<file path="src/rtl/spi_bus_arbiter_if.sv">
// Bus bundle between the SPI bus arbiter (slave modport) and its requesters plus SPI master (master modport).
interface spi_bus_arbiter_if #(
    parameter int NUM_REQ    = 3,
    parameter int DATA_WIDTH = 16
);
    localparam int IDX_W = (NUM_REQ > 1) ? $clog2(NUM_REQ) : 1;

    // Handshake: req[i] is a level held until req_done[i] pulses; the SPI leg is a
    // one-cycle m_start pulse answered later by a one-cycle m_done pulse with m_rx_data valid.
    logic                           enable;
    logic [NUM_REQ-1:0]             req;
    logic [NUM_REQ*DATA_WIDTH-1:0]  req_tx_data;
    logic [DATA_WIDTH-1:0]          req_rx_data;
    logic [NUM_REQ-1:0]             req_done;
    logic [NUM_REQ-1:0]             req_error;
    logic                           grant_valid;
    logic [IDX_W-1:0]               grant_idx;
    logic                           m_start;
    logic [DATA_WIDTH-1:0]          m_tx_data;
    logic [DATA_WIDTH-1:0]          m_rx_data;
    logic                           m_done;
    logic                           m_cs_n;
    logic [NUM_REQ-1:0]             cs_n_out;

    modport slave (
        input  enable, req, req_tx_data, m_rx_data, m_done, m_cs_n,
        output req_rx_data, req_done, req_error, grant_valid, grant_idx,
               m_start, m_tx_data, cs_n_out
    );

    modport master (
        output enable, req, req_tx_data, m_rx_data, m_done, m_cs_n,
        input  req_rx_data, req_done, req_error, grant_valid, grant_idx,
               m_start, m_tx_data, cs_n_out
    );
endinterface

</file>
<file path="src/rtl/spi_bus_arbiter.sv">
// Round-robin arbiter sharing one SPI master among NUM_REQ requesters, with a
// per-transaction m_done timeout and combinational chip-select routing.
module spi_bus_arbiter #(
    parameter int NUM_REQ        = 3,
    parameter int DATA_WIDTH     = 16,
    parameter int TIMEOUT_CYCLES = 4096
) (
    input  logic             clk,
    input  logic             rst_n,
    spi_bus_arbiter_if.slave bus,
    output logic [1:0]       state_dbg
);
    localparam int IDX_W = (NUM_REQ > 1) ? $clog2(NUM_REQ) : 1;
    localparam int CNT_W = $clog2(TIMEOUT_CYCLES) + 1;

    typedef enum logic [1:0] {
        ARB_IDLE    = 2'd0,
        ARB_START   = 2'd1,
        ARB_WAIT    = 2'd2,
        ARB_RELEASE = 2'd3
    } arb_state_e;

    arb_state_e            state, state_nxt;
    logic [IDX_W-1:0]      rr_ptr, grant_idx, pick_idx, rr_next;
    logic                  pick_found, done_hit, timeout_hit, grant_valid;
    logic [CNT_W-1:0]      wait_cnt;
    logic [DATA_WIDTH-1:0] m_tx_data, req_rx_data;
    logic [NUM_REQ-1:0]    req_done, req_error, grant_oh, cs_n_out;

    // Descending scan so the requester closest at-or-after rr_ptr is the last assignment.
    always_comb begin
        pick_idx   = rr_ptr;
        pick_found = 1'b0;
        for (int k = NUM_REQ - 1; k >= 0; k--) begin
            if (bus.req[(int'(rr_ptr) + k) % NUM_REQ]) begin
                pick_found = 1'b1;
                pick_idx   = IDX_W'((int'(rr_ptr) + k) % NUM_REQ);
            end
        end
    end

    assign grant_oh    = NUM_REQ'(1) << grant_idx;
    assign rr_next     = (grant_idx == IDX_W'(NUM_REQ - 1)) ? '0 : grant_idx + 1'b1;
    assign done_hit    = (state == ARB_WAIT) && bus.m_done;
    // m_done takes priority over a timeout landing in the same cycle.
    assign timeout_hit = (state == ARB_WAIT) && !bus.m_done &&
                         (wait_cnt == CNT_W'(TIMEOUT_CYCLES - 1));

    always_ff @(posedge clk or negedge rst_n) begin
        if (!rst_n) begin
            state       <= ARB_IDLE;
            rr_ptr      <= '0;
            wait_cnt    <= '0;
            grant_valid <= 1'b0;
            grant_idx   <= '0;
            m_tx_data   <= '0;
            req_rx_data <= '0;
            req_done    <= '0;
            req_error   <= '0;
        end else begin
            state     <= state_nxt;
            req_done  <= '0;
            req_error <= '0;
            if (!bus.enable) begin
                grant_valid <= 1'b0;
                wait_cnt    <= '0;
            end else begin
                case (state)
                    ARB_IDLE: if (pick_found) begin
                        grant_idx   <= pick_idx;
                        grant_valid <= 1'b1;
                        m_tx_data   <= bus.req_tx_data[pick_idx*DATA_WIDTH +: DATA_WIDTH];
                    end
                    ARB_START: wait_cnt <= '0;
                    ARB_WAIT: begin
                        if (done_hit) begin
                            req_rx_data <= bus.m_rx_data;
                            req_done    <= grant_oh;
                        end else if (timeout_hit) begin
                            req_rx_data <= '0;
                            req_done    <= grant_oh;
                            req_error   <= grant_oh;
                        end else begin
                            wait_cnt <= wait_cnt + 1'b1;
                        end
                    end
                    ARB_RELEASE: begin
                        grant_valid <= 1'b0;
                        rr_ptr      <= rr_next;
                    end
                    default: ;
                endcase
            end
        end
    end

    always_comb begin
        state_nxt = state;
        case (state)
            ARB_IDLE:    if (pick_found) state_nxt = ARB_START;
            ARB_START:   state_nxt = ARB_WAIT;
            ARB_WAIT:    if (done_hit || timeout_hit) state_nxt = ARB_RELEASE;
            ARB_RELEASE: state_nxt = ARB_IDLE;
            default:     state_nxt = ARB_IDLE;
        endcase
        if (!bus.enable) state_nxt = ARB_IDLE;
    end

    always_comb begin
        state_dbg = state;
        cs_n_out  = '1;
        for (int i = 0; i < NUM_REQ; i++) begin
            if (grant_valid && (grant_idx == IDX_W'(i))) cs_n_out[i] = bus.m_cs_n;
        end
    end

    assign bus.m_start     = (state == ARB_START);
    assign bus.grant_valid = grant_valid;
    assign bus.grant_idx   = grant_idx;
    assign bus.m_tx_data   = m_tx_data;
    assign bus.req_rx_data = req_rx_data;
    assign bus.req_done    = req_done;
    assign bus.req_error   = req_error;
    assign bus.cs_n_out    = cs_n_out;
endmodule
</file>
<file path="src/flat_wrapper.sv">
// flat-port wrapper written by rule: the top's interface ports become plain ports
module spi_bus_arbiter_flat 
#(
    parameter int NUM_REQ        = 3,
    parameter int DATA_WIDTH     = 16,
    parameter int TIMEOUT_CYCLES = 4096
)
  (clk, rst_n, state_dbg, bus_enable, bus_req, bus_req_tx_data, bus_m_rx_data, bus_m_done, bus_m_cs_n, bus_req_rx_data, bus_req_done, bus_req_error, bus_grant_valid, bus_grant_idx, bus_m_start, bus_m_tx_data, bus_cs_n_out);
  spi_bus_arbiter_if #(.NUM_REQ(NUM_REQ), .DATA_WIDTH(DATA_WIDTH)) bus_i ();
  input  logic clk;
  input  logic rst_n;
  output logic [1:0] state_dbg;
  input wire logic [$bits(bus_i.enable)-1:0] bus_enable;
  input wire logic [$bits(bus_i.req)-1:0] bus_req;
  input wire logic [$bits(bus_i.req_tx_data)-1:0] bus_req_tx_data;
  input wire logic [$bits(bus_i.m_rx_data)-1:0] bus_m_rx_data;
  input wire logic [$bits(bus_i.m_done)-1:0] bus_m_done;
  input wire logic [$bits(bus_i.m_cs_n)-1:0] bus_m_cs_n;
  output wire logic [$bits(bus_i.req_rx_data)-1:0] bus_req_rx_data;
  output wire logic [$bits(bus_i.req_done)-1:0] bus_req_done;
  output wire logic [$bits(bus_i.req_error)-1:0] bus_req_error;
  output wire logic [$bits(bus_i.grant_valid)-1:0] bus_grant_valid;
  output wire logic [$bits(bus_i.grant_idx)-1:0] bus_grant_idx;
  output wire logic [$bits(bus_i.m_start)-1:0] bus_m_start;
  output wire logic [$bits(bus_i.m_tx_data)-1:0] bus_m_tx_data;
  output wire logic [$bits(bus_i.cs_n_out)-1:0] bus_cs_n_out;
  assign bus_i.enable = bus_enable;
  assign bus_i.req = bus_req;
  assign bus_i.req_tx_data = bus_req_tx_data;
  assign bus_i.m_rx_data = bus_m_rx_data;
  assign bus_i.m_done = bus_m_done;
  assign bus_i.m_cs_n = bus_m_cs_n;
  assign bus_req_rx_data = bus_i.req_rx_data;
  assign bus_req_done = bus_i.req_done;
  assign bus_req_error = bus_i.req_error;
  assign bus_grant_valid = bus_i.grant_valid;
  assign bus_grant_idx = bus_i.grant_idx;
  assign bus_m_start = bus_i.m_start;
  assign bus_m_tx_data = bus_i.m_tx_data;
  assign bus_cs_n_out = bus_i.cs_n_out;
  spi_bus_arbiter #(.NUM_REQ(NUM_REQ), .DATA_WIDTH(DATA_WIDTH), .TIMEOUT_CYCLES(TIMEOUT_CYCLES)) u_core (.clk(clk), .rst_n(rst_n), .bus(bus_i), .state_dbg(state_dbg));
endmodule
</file>
<file path="config.mk">
export PLATFORM = asap7
export DESIGN_NAME = spi_bus_arbiter_flat
export DESIGN_NICKNAME = d
export VERILOG_FILES = /design/src/rtl/spi_bus_arbiter_if.sv /design/src/rtl/spi_bus_arbiter.sv /design/src/flat_wrapper.sv
export SDC_FILE = /design/constraint.sdc
export NUM_CORES = 1
export LEC_CHECK = 0
export BUFFER_PORTS_ARGS = -buffer_cell BUFx2_ASAP7_75t_R
export CORE_ASPECT_RATIO = 1.2
export CORE_UTILIZATION = 35
export CORNER = WC
export CTS_CLUSTER_DIAMETER = 25
export DETAILED_ROUTE_END_ITERATION = 12
export GPL_ROUTABILITY_DRIVEN = 0
export PLACE_DENSITY = 0.57
export SYNTH_ARGS = -nofsm -noshare
export SYNTH_HDL_FRONTEND = slang
export SYNTH_SLANG_ARGS = --single-unit
</file>
<file path="constraint.sdc">
# times in ps, capacitances in fF
create_clock -name clk -period 680 [get_ports clk]
set_input_delay 204 -clock clk [delete_from_list [all_inputs] [get_ports clk]]
set_output_delay 204 -clock clk [all_outputs]
set_load 2 [all_outputs]
</file>
==> impl_metrics.json, run 1 <==
{
  "path_max_fanout": 5,
  "area_delta_synth_final_pct": 29.8,
  "viasPerCell": 6.14,
  "grt_util_all_layers_pct": 7.24,
  "clk_latency_ps": 88,
  "post-place-ws_ps": 123,
  "cts_buffers": 9,
  "core_um2": 131,
  "postCtsHoldBufs": 0,
  "post_cts_resized": 0,
  "setup_viol": 0,
  "ys_top_cells_by_area": "DFFASRHQNx1 47%, AO21x1 9.7%, INVx1 5.5%, OA211x2 4.2%, AO32x1 4.0%",
  "die_y_um": 14.7,
  "nets": 578,
  "wl_per_cell_um": 1.77,
  "critPathLaunchType": "flip-flop",
  "layout_min_cycle_time_ps": 595,
  "dr_total_vias": 3705,
  "grt_pass1_wl_um": 1740,
  "synth_flop_cell": "DFFASRHQNx1",
  "async_flop_share_pct": 100,
  "rsz0062_at_grt": "no",
  "tightest_slew_ps": 239,
  "p_sw_share_pct": 34.4,
  "worstPathArrival_ps": 391,
  "cts_setup_buffers": 0,
  "drc_errors": 0,
  "m2_usage_pct": 16.2,
  "drtIter0Drc": 72,
  "finalHoldViolCount": 0,
  "ys_ff_latch": 58,
  "first_pass_iters": 3,
  "powerDensity_nw_per_um2": 4570,
  "outcome": "finished clean",
  "synthCells": 337,
  "utilization_pct": 46.8,
  "setup_slack_ps": 85.2,
  "clock_sink_count": 58,
  "drt_wl_total_um": 1070,
  "grt_max_degree": 51,
  "initial_core_util_pct": 36.0,
  "ys_seq_area_share_pct": 46.7,
  "clk_pin_slew_ps": 31,
  "skew_ps": 5.75,
  "slew-limit-headroom_pct": 25.5,
  "n_antenna_cell": 0,
  "ir_drop_mv": 1.83,
  "power_frac_clock_pct": 24.4,
  "yosysTopAreaCell": "DFFASRHQNx1",
  "io_buffers": 118,
  "ctsRootBufferMaster": "BUFx4",
  "syn-cell-area_um2": 47.1,
  "seqPwrFrac_pct": 35.8,
  "fin_tns_setup_ps": 0,
  "clock.fmax_ghz": 1.68,
  "period_share_pct": 87.5,
  "drive_gt1_share_pct": 36.4,
  "yosysWarningCount": 1,
  "grt-ovfl-total": 0,
  "drv_cap": 0,
  "cts_tree": "done",
  "use_m4_pct": 4.24,
  "die_area_um2": 185,
  "hp-class": "flip-flop to flip-flop",
  "grt_pass1_vias": 3579,
  "fp-row-count": 46,
  "crit_type": "flip-flop to output port",
  "synth_top_area_share_pct": 46.7,
  "postRouteAntennaNets": 0,
  "dieWidth_um": 12.6,
  "ys_types": 32,
  "p_sw_uw": 96.1,
  "intPower_uw": 183,
  "synth_common_cells": "59 x INVx1, 58 x DFFASRHQNx1, 52 x AO21x1",
  "hpwlAfterDp_um": 831,
  "synth.most_common_cell": "INVx1",
  "cp-end-kind": "output port",
  "grt_most_used_layer": "M2",
  "syn_avg_cell_area_um2": 0.140,
  "required_ps": 476,
  "combPwrFrac_pct": 39.8,
  "gr-usage-m3_pct": 12.8,
  "drv_slew": 0,
  "io_pins": 119,
  "p_leak_uw": 0.563,
  "cts_buffer_depth": 2,
  "htreeDepth": 3
}
## sequential cells by signal, indices dropped and copies added, names as in the netlist
signal / cells
u_core.bus.req_error: 3
u_core.bus.grant_idx: 2
u_core.bus.m_tx_data: 16
u_core.bus.req_done: 3
u_core.rr_ptr: 2
u_core.bus.grant_valid: 1
u_core.bus.req_rx_data: 16
u_core.wait_cnt: 13
u_core.state_dbg: 2
## cells by family after synthesis
kind of cell              count (synthesis)  synth area share [%]
xor gates and xnor gates                  1                 0.341
buffers and inverters                    81                  9.88
and+or+nand+nor                          74                  15.8
other                                     1                0.0929
DFF                                      58                  46.7
AOI/OAI and AO/OA                       122                  27.2
## metal layers
layer | wire, um | vias to the layer above
M2 | 432 | 1969
M1 | - | 1460
M7 | 0 | -
M3 | 463 | 233
M5 | 37 | 0
M4 | 132 | 43
M6 | 0 | 0
## power by group through the flow
| stage | sequential [uW] | clock, uW | combinational, uW |
|---|---|---|---|
| after global routing | 101 | 72.4 | 119 |
| after detailed placement | 102 | 0 | 112 |
| after global placement | 102 | 0 | 112 |
| final | 100 | 68.2 | 111 |
| after floorplan | 97.9 | 0 | 82.8 |
| after CTS | 100 | 69.6 | 113 |
## worst paths after layout
check                                                     from                                   end  slack [ps]  cells past startpoint
setup / recovery           u_core.bus.grant_idx[0]$_DFFE_PN0P_                       bus_cs_n_out[1]          85                      4
setup reg to reg                u_core.wait_cnt[1]$_DFFE_PN0P_        u_core.wait_cnt[6]$_DFFE_PN0P_         129                      5
hold reg to reg                u_core.wait_cnt[12]$_DFFE_PN0P_       u_core.wait_cnt[12]$_DFFE_PN0P_          80                      1
hold / removal                 u_core.wait_cnt[12]$_DFFE_PN0P_       u_core.wait_cnt[12]$_DFFE_PN0P_          80                      1
min in group asynchronous                                rst_n        u_core.wait_cnt[3]$_DFFE_PN0P_         156                      1
max in group asynchronous                                rst_n  u_core.bus.m_tx_data[14]$_DFFE_PN0P_         387                      2
## through the flow
| stage | instance area, um2 | hold slack (ps) | total power [uW] | instances |
|---|---|---|---|---|
| CTS | 61.1 | 81.1 | 282 | 603 |
| finish | 61.1 | 79.7 | 280 | 603 |
| global placement | 59.2 | 80.8 | 214 | 587 |
| floorplan | 49.6 | 77.8 | 181 | 394 |
| detailed placement | 59.2 | 81.4 | 214 | 587 |
| global route | 61.1 | 82.8 | 292 | 603 |
## final cells by class
cell class                      count  area, um2
Fill cell                         718       69.6
Sequential cell                    58       22.0
Multi-Input combinational cell    197       20.4
Timing Repair Buffer              123       8.98
Tap cell                           92       2.68
Inverter                           59       2.58
Tie cell                           58       2.54
Clock buffer                       14       1.81
Clock inverter                      2      0.160
## worst max-delay path, cell delays in order (launching register included)
cell,delay (ps)
DFFASRHQNx1,112
INVx1,55
NAND2x1,47
OR3x1,52
BUFx2,34
## cell usage in the layout, fill, tap and decap left out, types with 5 or more instances in the layout
cell / synthesis / routed
OA211x2: 17 / 17
AO21x1: 52 / 52
TIEHIx1: 1 / 58
AO32x1: 16 / 16
BUFx2: 16 / 123
NOR2x1: 10 / 10
OR3x1: 10 / 10
INVx1: 59 / 59
OAI21x1: 13 / 13
NAND2x1: 11 / 11
AND4x1: 17 / 17
DFFASRHQNx1: 58 / 58
AOI21x1: 5 / 5
AND2x2: 5 / 5
OA21x2: 13 / 13
BUFx4: 0 / 9
No activity file was read; power rests on OpenSTA's default activity.
==> run 2: changes to the inputs <==
--- a/config.mk
+++ b/config.mk
@@ -12,6 +12,7 @@
 export CTS_CLUSTER_DIAMETER = 25
 export DETAILED_ROUTE_END_ITERATION = 12
 export GPL_ROUTABILITY_DRIVEN = 0
+export GPL_TIMING_DRIVEN = 0
 export PLACE_DENSITY = 0.57
 export SYNTH_ARGS = -nofsm -noshare
 export SYNTH_HDL_FRONTEND = slang
==> impl_metrics.json, run 2 (synthesized netlist as in run 1, its figures left out) <==
{
  "min_from": "u_core.wait_cnt[12]$_DFFE_PN0P_",
  "drtIter0Drc": 122,
  "required_ps": 476,
  "hold_path_end": "u_core.wait_cnt[12]$_DFFE_PN0P_",
  "wl_per_cell_um": 1.79,
  "cts_buffer_depth": 2,
  "rsz0062_at_grt": "no",
  "cts_tree": "done",
  "p_sw_share_pct": 35.6,
  "crit_type": "flip-flop to output port",
  "drt_wl_total_um": 1110,
  "hp-class": "flip-flop to flip-flop",
  "finalHoldViolCount": 0,
  "setup_viol": 0,
  "cts_buffers": 9,
  "intPower_uw": 177,
  "postCtsHoldBufs": 0,
  "wl_m3_um": 503,
  "fin_tns_setup_ps": 0,
  "worstPathArrival_ps": 393,
  "ctsRootBufferMaster": "BUFx4",
  "powerDensity_nw_per_um2": 4370,
  "clk_latency_ps": 89,
  "outcome": "finished clean",
  "dr_total_vias": 3810,
  "clock_sink_count": 58,
  "grt_pass1_wl_um": 1800,
  "fp-row-count": 46,
  "path_max_fanout": 5,
  "area_delta_synth_final_pct": 33.8,
  "power_frac_clock_pct": 21.6,
  "grt-ovfl-total": 0,
  "period_share_pct": 87.9,
  "wl_m2_um": 433,
  "p_sw_uw": 98.0,
  "grt_pass1_vias": 3672,
  "tightest_slew_ps": 118,
  "skew_ps": 6.31,
  "grt_util_all_layers_pct": 7.50,
  "core_um2": 131,
  "multiInputGateArea_um2": 20.4,
  "final_common_cell": "BUFx2",
  "design_area_um2": 63.0,
  "die_y_um": 14.7,
  "final_cell_mix": "133 x BUFx2, 59 x INVx1, 58 x DFFASRHQNx1, 58 x TIEHIx1, 52 x AO21x1",
  "dieWidth_um": 12.6,
  "nets": 596,
  "hold_depth": 1,
  "viasPerCell": 6.14,
  "cts_setup_buffers": 0,
  "slew-limit-headroom_pct": 63.0,
  "reg_top3": "u_core.bus.m_tx_data: 16 flops, u_core.bus.req_rx_data: 16 flops, u_core.wait_cnt: 13 flops",
  "drc_errors": 0,
  "seqPwrFrac_pct": 35.1,
  "maxUsedRoutingLayer": "M5",
  "htreeDepth": 3,
  "timing.rr.end": "u_core.state_dbg[0]$_DFFE_PN0P_",
  "io_pins": 119,
  "drive_gt1_share_pct": 38.6,
  "clk_pin_slew_ps": 31,
  "drv_slew": 0,
  "initial_core_util_pct": 36.0,
  "n_antenna_cell": 0,
  "clock.fmax_ghz": 1.67,
  "first_pass_iters": 4,
  "r2r_cells": 6,
  "postRouteAntennaNets": 0,
  "reg2reg_slack_ps": 164,
  "io_buffers": 117,
  "post_cts_resized": 0,
  "postPlaceCellArea_um2": 61.3,
  "wl_m4_um": 137,
  "combPwrFrac_pct": 43.3,
  "seq_area_um2": 22.0,
  "drv_cap": 0,
  "p_leak_uw": 0.605,
  "hpwlAfterDp_um": 881,
  "cp-end-kind": "output port",
  "worstReg2RegStart": "u_core.wait_cnt[0]$_DFFE_PN0P_",
  "ir_drop_mv": 1.61,
  "die_area_um2": 185,
  "fillers": 725,
  "critPathLaunchType": "flip-flop",
  "layout_min_cycle_time_ps": 597,
  "grt_max_degree": 25
}
## run 2: cell count changes in the layout (fill, tap and decap cells not counted), sizes merged
cell,before,now
BUF,137,153
INV,61,63
## run 2: power groups by stage
stage / registers (uW) / logic (uW) / clock network [uW]
floorplan: 97.9 / 82.8 / 0
global placement: 98.7 / 119 / 0
detailed placement: 98.5 / 120 / 0
CTS: 96.8 / 120 / 60.9
global route: 97.8 / 126 / 63.7
finish: 96.7 / 119 / 59.4
## run 2: cell type report
class	instances	area share, %
sequential	58	34.9
multi-input combinational	197	32.4
timing repair buffer	119	14.4
tap	92	4.26
inverter	59	4.10
tie	58	4.03
buffer	22	3.29
clock buffer	12	2.18
clock inverter	4	0.463
## run 2: metrics by stage
step                      hold WS [ps]  total power [uW]  std cells  util [%]  setup WS (ps)
after global placement            80.9               217        603      46.5           97.1
after detailed placement          81.4               219        605      46.9           95.2
after floorplan                   77.8               181        394         -            177
final                             79.7               275        621      48.2           82.6
after CTS                         81.2               278        621      48.2           78.4
after global routing              86.4               288        621      48.2           60.7
## run 2: worst max-delay path, cell delays in order (launching register included)
cell	delay, ps
DFFASRHQNx1	112
INVx1	57
NAND2x1	47
OR3x1	53
BUFx2	36
## run 2: worst max path at each step
stage | startpoint | endpoint | slack [ps] | cells past startpoint
floorplan | bus_req[2] | u_core.bus.m_tx_data[5]$_DFFE_PN0P_ | 177 | 6
global placement | bus_req[0] | u_core.bus.grant_idx[0]$_DFFE_PN0P_ | 97 | 6
detailed placement | bus_req[0] | u_core.bus.grant_idx[0]$_DFFE_PN0P_ | 95 | 6
CTS | u_core.bus.grant_idx[0]$_DFFE_PN0P_ | bus_cs_n_out[1] | 78 | 4
global route | u_core.bus.grant_idx[0]$_DFFE_PN0P_ | bus_cs_n_out[1] | 61 | 4
finish | u_core.bus.grant_idx[0]$_DFFE_PN0P_ | bus_cs_n_out[1] | 83 | 4
## run 2: layer usage
metal	global-route usage (%)	up-vias
M2	16.5	2035
M6	0	0
M4	4.26	44
M5	2.39	0
M7	0	-
M3	13.9	235
M1	-	1496
==> run 3: changes to the inputs <==
--- a/config.mk
+++ b/config.mk
@@ -5,6 +5,7 @@
 export SDC_FILE = /design/constraint.sdc
 export NUM_CORES = 1
 export LEC_CHECK = 0
+export ABC_AREA = 1
 export BUFFER_PORTS_ARGS = -buffer_cell BUFx2_ASAP7_75t_R
 export CORE_ASPECT_RATIO = 1.2
 export CORE_UTILIZATION = 35
@@ -13,7 +14,7 @@
 export DETAILED_ROUTE_END_ITERATION = 12
 export GPL_ROUTABILITY_DRIVEN = 0
 export GPL_TIMING_DRIVEN = 0
-export PLACE_DENSITY = 0.57
+export PLACE_DENSITY = 0.56
 export SYNTH_ARGS = -nofsm -noshare
 export SYNTH_HDL_FRONTEND = slang
 export SYNTH_SLANG_ARGS = --single-unit
==> impl_metrics.json, run 3 <==
{
  "outcome": "finished clean",
  "wl_per_cell_um": 1.61,
  "die_area_um2": 219,
  "post-place-ws_ps": 88.6,
  "nets": 714,
  "drv_slew": 0,
  "core_um2": 160,
  "final_cell_mix": "127 x BUFx2, 91 x INVx1, 73 x NOR2x1",
  "area_delta_synth_final_pct": 28.9,
  "grt_pass1_vias": 4214,
  "postRouteAntennaNets": 0,
  "clock_sink_count": 58,
  "skew_ps": 4.97,
  "clock.fmax_ghz": 1.73,
  "n_antenna_cell": 0,
  "htreeDepth": 3,
  "layout_min_cycle_time_ps": 579,
  "cts_buffer_depth": 2,
  "rsz0062_at_grt": "no",
  "async_flop_share_pct": 100,
  "tightest_slew_ps": 133,
  "drtIter0Drc": 38,
  "cts_setup_buffers": 0,
  "critPathBufInv": 2,
  "setup_viol": 0,
  "synth_top_area_share_pct": 38.4,
  "grt-ovfl-total": 0,
  "reg2reg_slack_ps": 160,
  "grt_pass1_wl_um": 1960,
  "p_leak_uw": 0.743,
  "fin_cells": 749,
  "drt_wl_total_um": 1210,
  "dr_total_vias": 4220,
  "first_pass_iters": 3,
  "io_pins": 119,
  "final_common_cell": "BUFx2",
  "viasPerCell": 5.63,
  "drv_cap": 0,
  "drive_gt1_share_pct": 30.8,
  "slowest_stage": "DFFASRHQNx1",
  "ctsRootBufferMaster": "BUFx4",
  "io_buffers": 118,
  "wl_m4_um": 122,
  "yosysTopAreaCell": "DFFASRHQNx1",
  "clk_pin_slew_ps": 31,
  "fillers": 908,
  "critPathLaunchType": "flip-flop",
  "setup_slack_ps": 101,
  "ir_drop_mv": 1.75,
  "finalPower_uw": 375,
  "die_y_um": 16.0,
  "hp-class": "flip-flop to flip-flop",
  "crit_family": "flip-flops",
  "cts_buffers": 9,
  "synth_flop_cell": "DFFASRHQNx1",
  "placedCellCount": 733,
  "drc_errors": 0,
  "postCtsHoldBufs": 0,
  "powerDensity_nw_per_um2": 5080,
  "period_share_pct": 85.2,
  "ys_ff_latch": 58,
  "hpwlAfterDp_um": 985,
  "yosysWarningCount": 1,
  "grt_max_degree": 30,
  "clk_latency_ps": 90,
  "initial_core_util_pct": 35.8,
  "worst_path_largest_cell_delay_ps": 119,
  "reg_top3": "u_core.bus.m_tx_data: 16 flops, u_core.bus.req_rx_data: 16 flops, u_core.wait_cnt: 13 flops",
  "fp-row-count": 51,
  "synth_common_cells": "91 x INVx1, 73 x NOR2x1, 65 x OAI21x1",
  "cts_tree": "done",
  "dieWidth_um": 13.7,
  "ys_types": 27,
  "grt_util_all_layers_pct": 7.11,
  "ys_top_cells_by_area": "DFFASRHQNx1 38%, OAI21x1 13%, NOR2x1 11%, AOI21x1 7.7%, INVx1 6.9%",
  "wl_m2_um": 469,
  "post_cts_resized": 0,
  "worstPathArrival_ps": 375,
  "ys_seq_area_share_pct": 38.4,
  "syn-cell-area_um2": 57.3,
  "wl_m3_um": 546,
  "required_ps": 476,
  "synthCells": 454,
  "synth.most_common_cell": "INVx1",
  "slew-limit-headroom_pct": 58.5,
  "cp-end-kind": "output port",
  "finalHoldViolCount": 0,
  "crit_type": "flip-flop to output port",
  "path_max_fanout": 4,
  "fin_tns_setup_ps": 0,
  "syn_avg_cell_area_um2": 0.126,
  "crit_chain": "INVx1, NAND2x1, OR3x1, BUFx2"
}
[run 3: cell types whose count changed after synthesis, sizes merged, moves of 11 or more]
cell / previous run / this run
OAI21: 13 / 65
AND2: 5 / 20
AO21: 52 / 13
OA211: 17 / 0
INV: 59 / 98
AO32: 16 / 0
NAND2: 11 / 41
OA21: 13 / 2
AND4: 18 / 0
NOR2: 10 / 75
AOI21: 5 / 38
[run 3: worst register-to-register path, stage delays in order (launching register included)]
cell	delay, ps
DFFASRHQNx1	122
NOR2x2	40
NAND2x2	38
NOR2x2	35
NAND3x2	32
NOR3x1	32
AOI21x1	71
BUFx3	76
OAI21x1	29
OAI21x1	16
[run 3: cell type report]
class	count	area [um2]	share of cell area, %
Buffer	20	2.14	2.90
Clock buffer	13	1.57	2.13
Clock inverter	3	0.233	0.316
Inverter	98	4.43	6.00
Multi-Input combinational cell	277	28.7	38.9
Sequential cell	58	22.0	29.8
Tap cell	102	2.97	4.03
Tie cell	58	2.54	3.44
Timing Repair Buffer	120	9.26	12.5
[run 3: metal layers]
metal	GRT usage (%)	part of all wire, %	up-vias
M1	-	-	1699
M4	3.15	10	64
M2	15.4	39	2250
M7	0	0	-
M5	3.69	5.9	0
M3	13.0	45	207
M6	0	0	0
[run 3: path summary, 6_finish.rpt]
path | startpoint | to | cells after the start
max | u_core.bus.grant_idx[0]$_DFFE_PN0P_ | bus_cs_n_out[1] | 4
min | u_core.wait_cnt[8]$_DFFE_PN0P_ | u_core.wait_cnt[8]$_DFFE_PN0P_ | 1
max reg2reg | u_core.wait_cnt[0]$_DFFE_PN0P_ | u_core.bus.req_rx_data[8]$_DFFE_PN0P_ | 9
min reg2reg | u_core.wait_cnt[8]$_DFFE_PN0P_ | u_core.wait_cnt[8]$_DFFE_PN0P_ | 1
max in group asynchronous | rst_n | u_core.wait_cnt[4]$_DFFE_PN0P_ | 3
min in group asynchronous | rst_n | u_core.bus.req_rx_data[12]$_DFFE_PN0P_ | 1
[run 3: metrics by stage]
step,hold WS [ps],area [um2],utilization [%]
after floorplan,79.4,59.8,-
after global placement,81.7,71.4,44.6
final,81.4,73.8,46.2
after global routing,85.6,73.8,46.2
after CTS,82.6,73.8,46.2
after detailed placement,82.7,72.0,45.0
[run 3: cells by family (layout without fill, tap and decap cells)]
family,count (synthesis),after routing,share of synthesized area (%)
xor+xnor,7,7,1.96
other cells,1,58,0.0764
flops,58,58,38.4
simple gates,149,149,23.9
compound gates,121,121,24.2
buf+inv,118,254,11.5
[run 3: report_power, final]
part / switching (uW) / internal, uW
logic: 136 / 84.6
clock network: 29.9 / 34.6
registers: 7.74 / 81.2
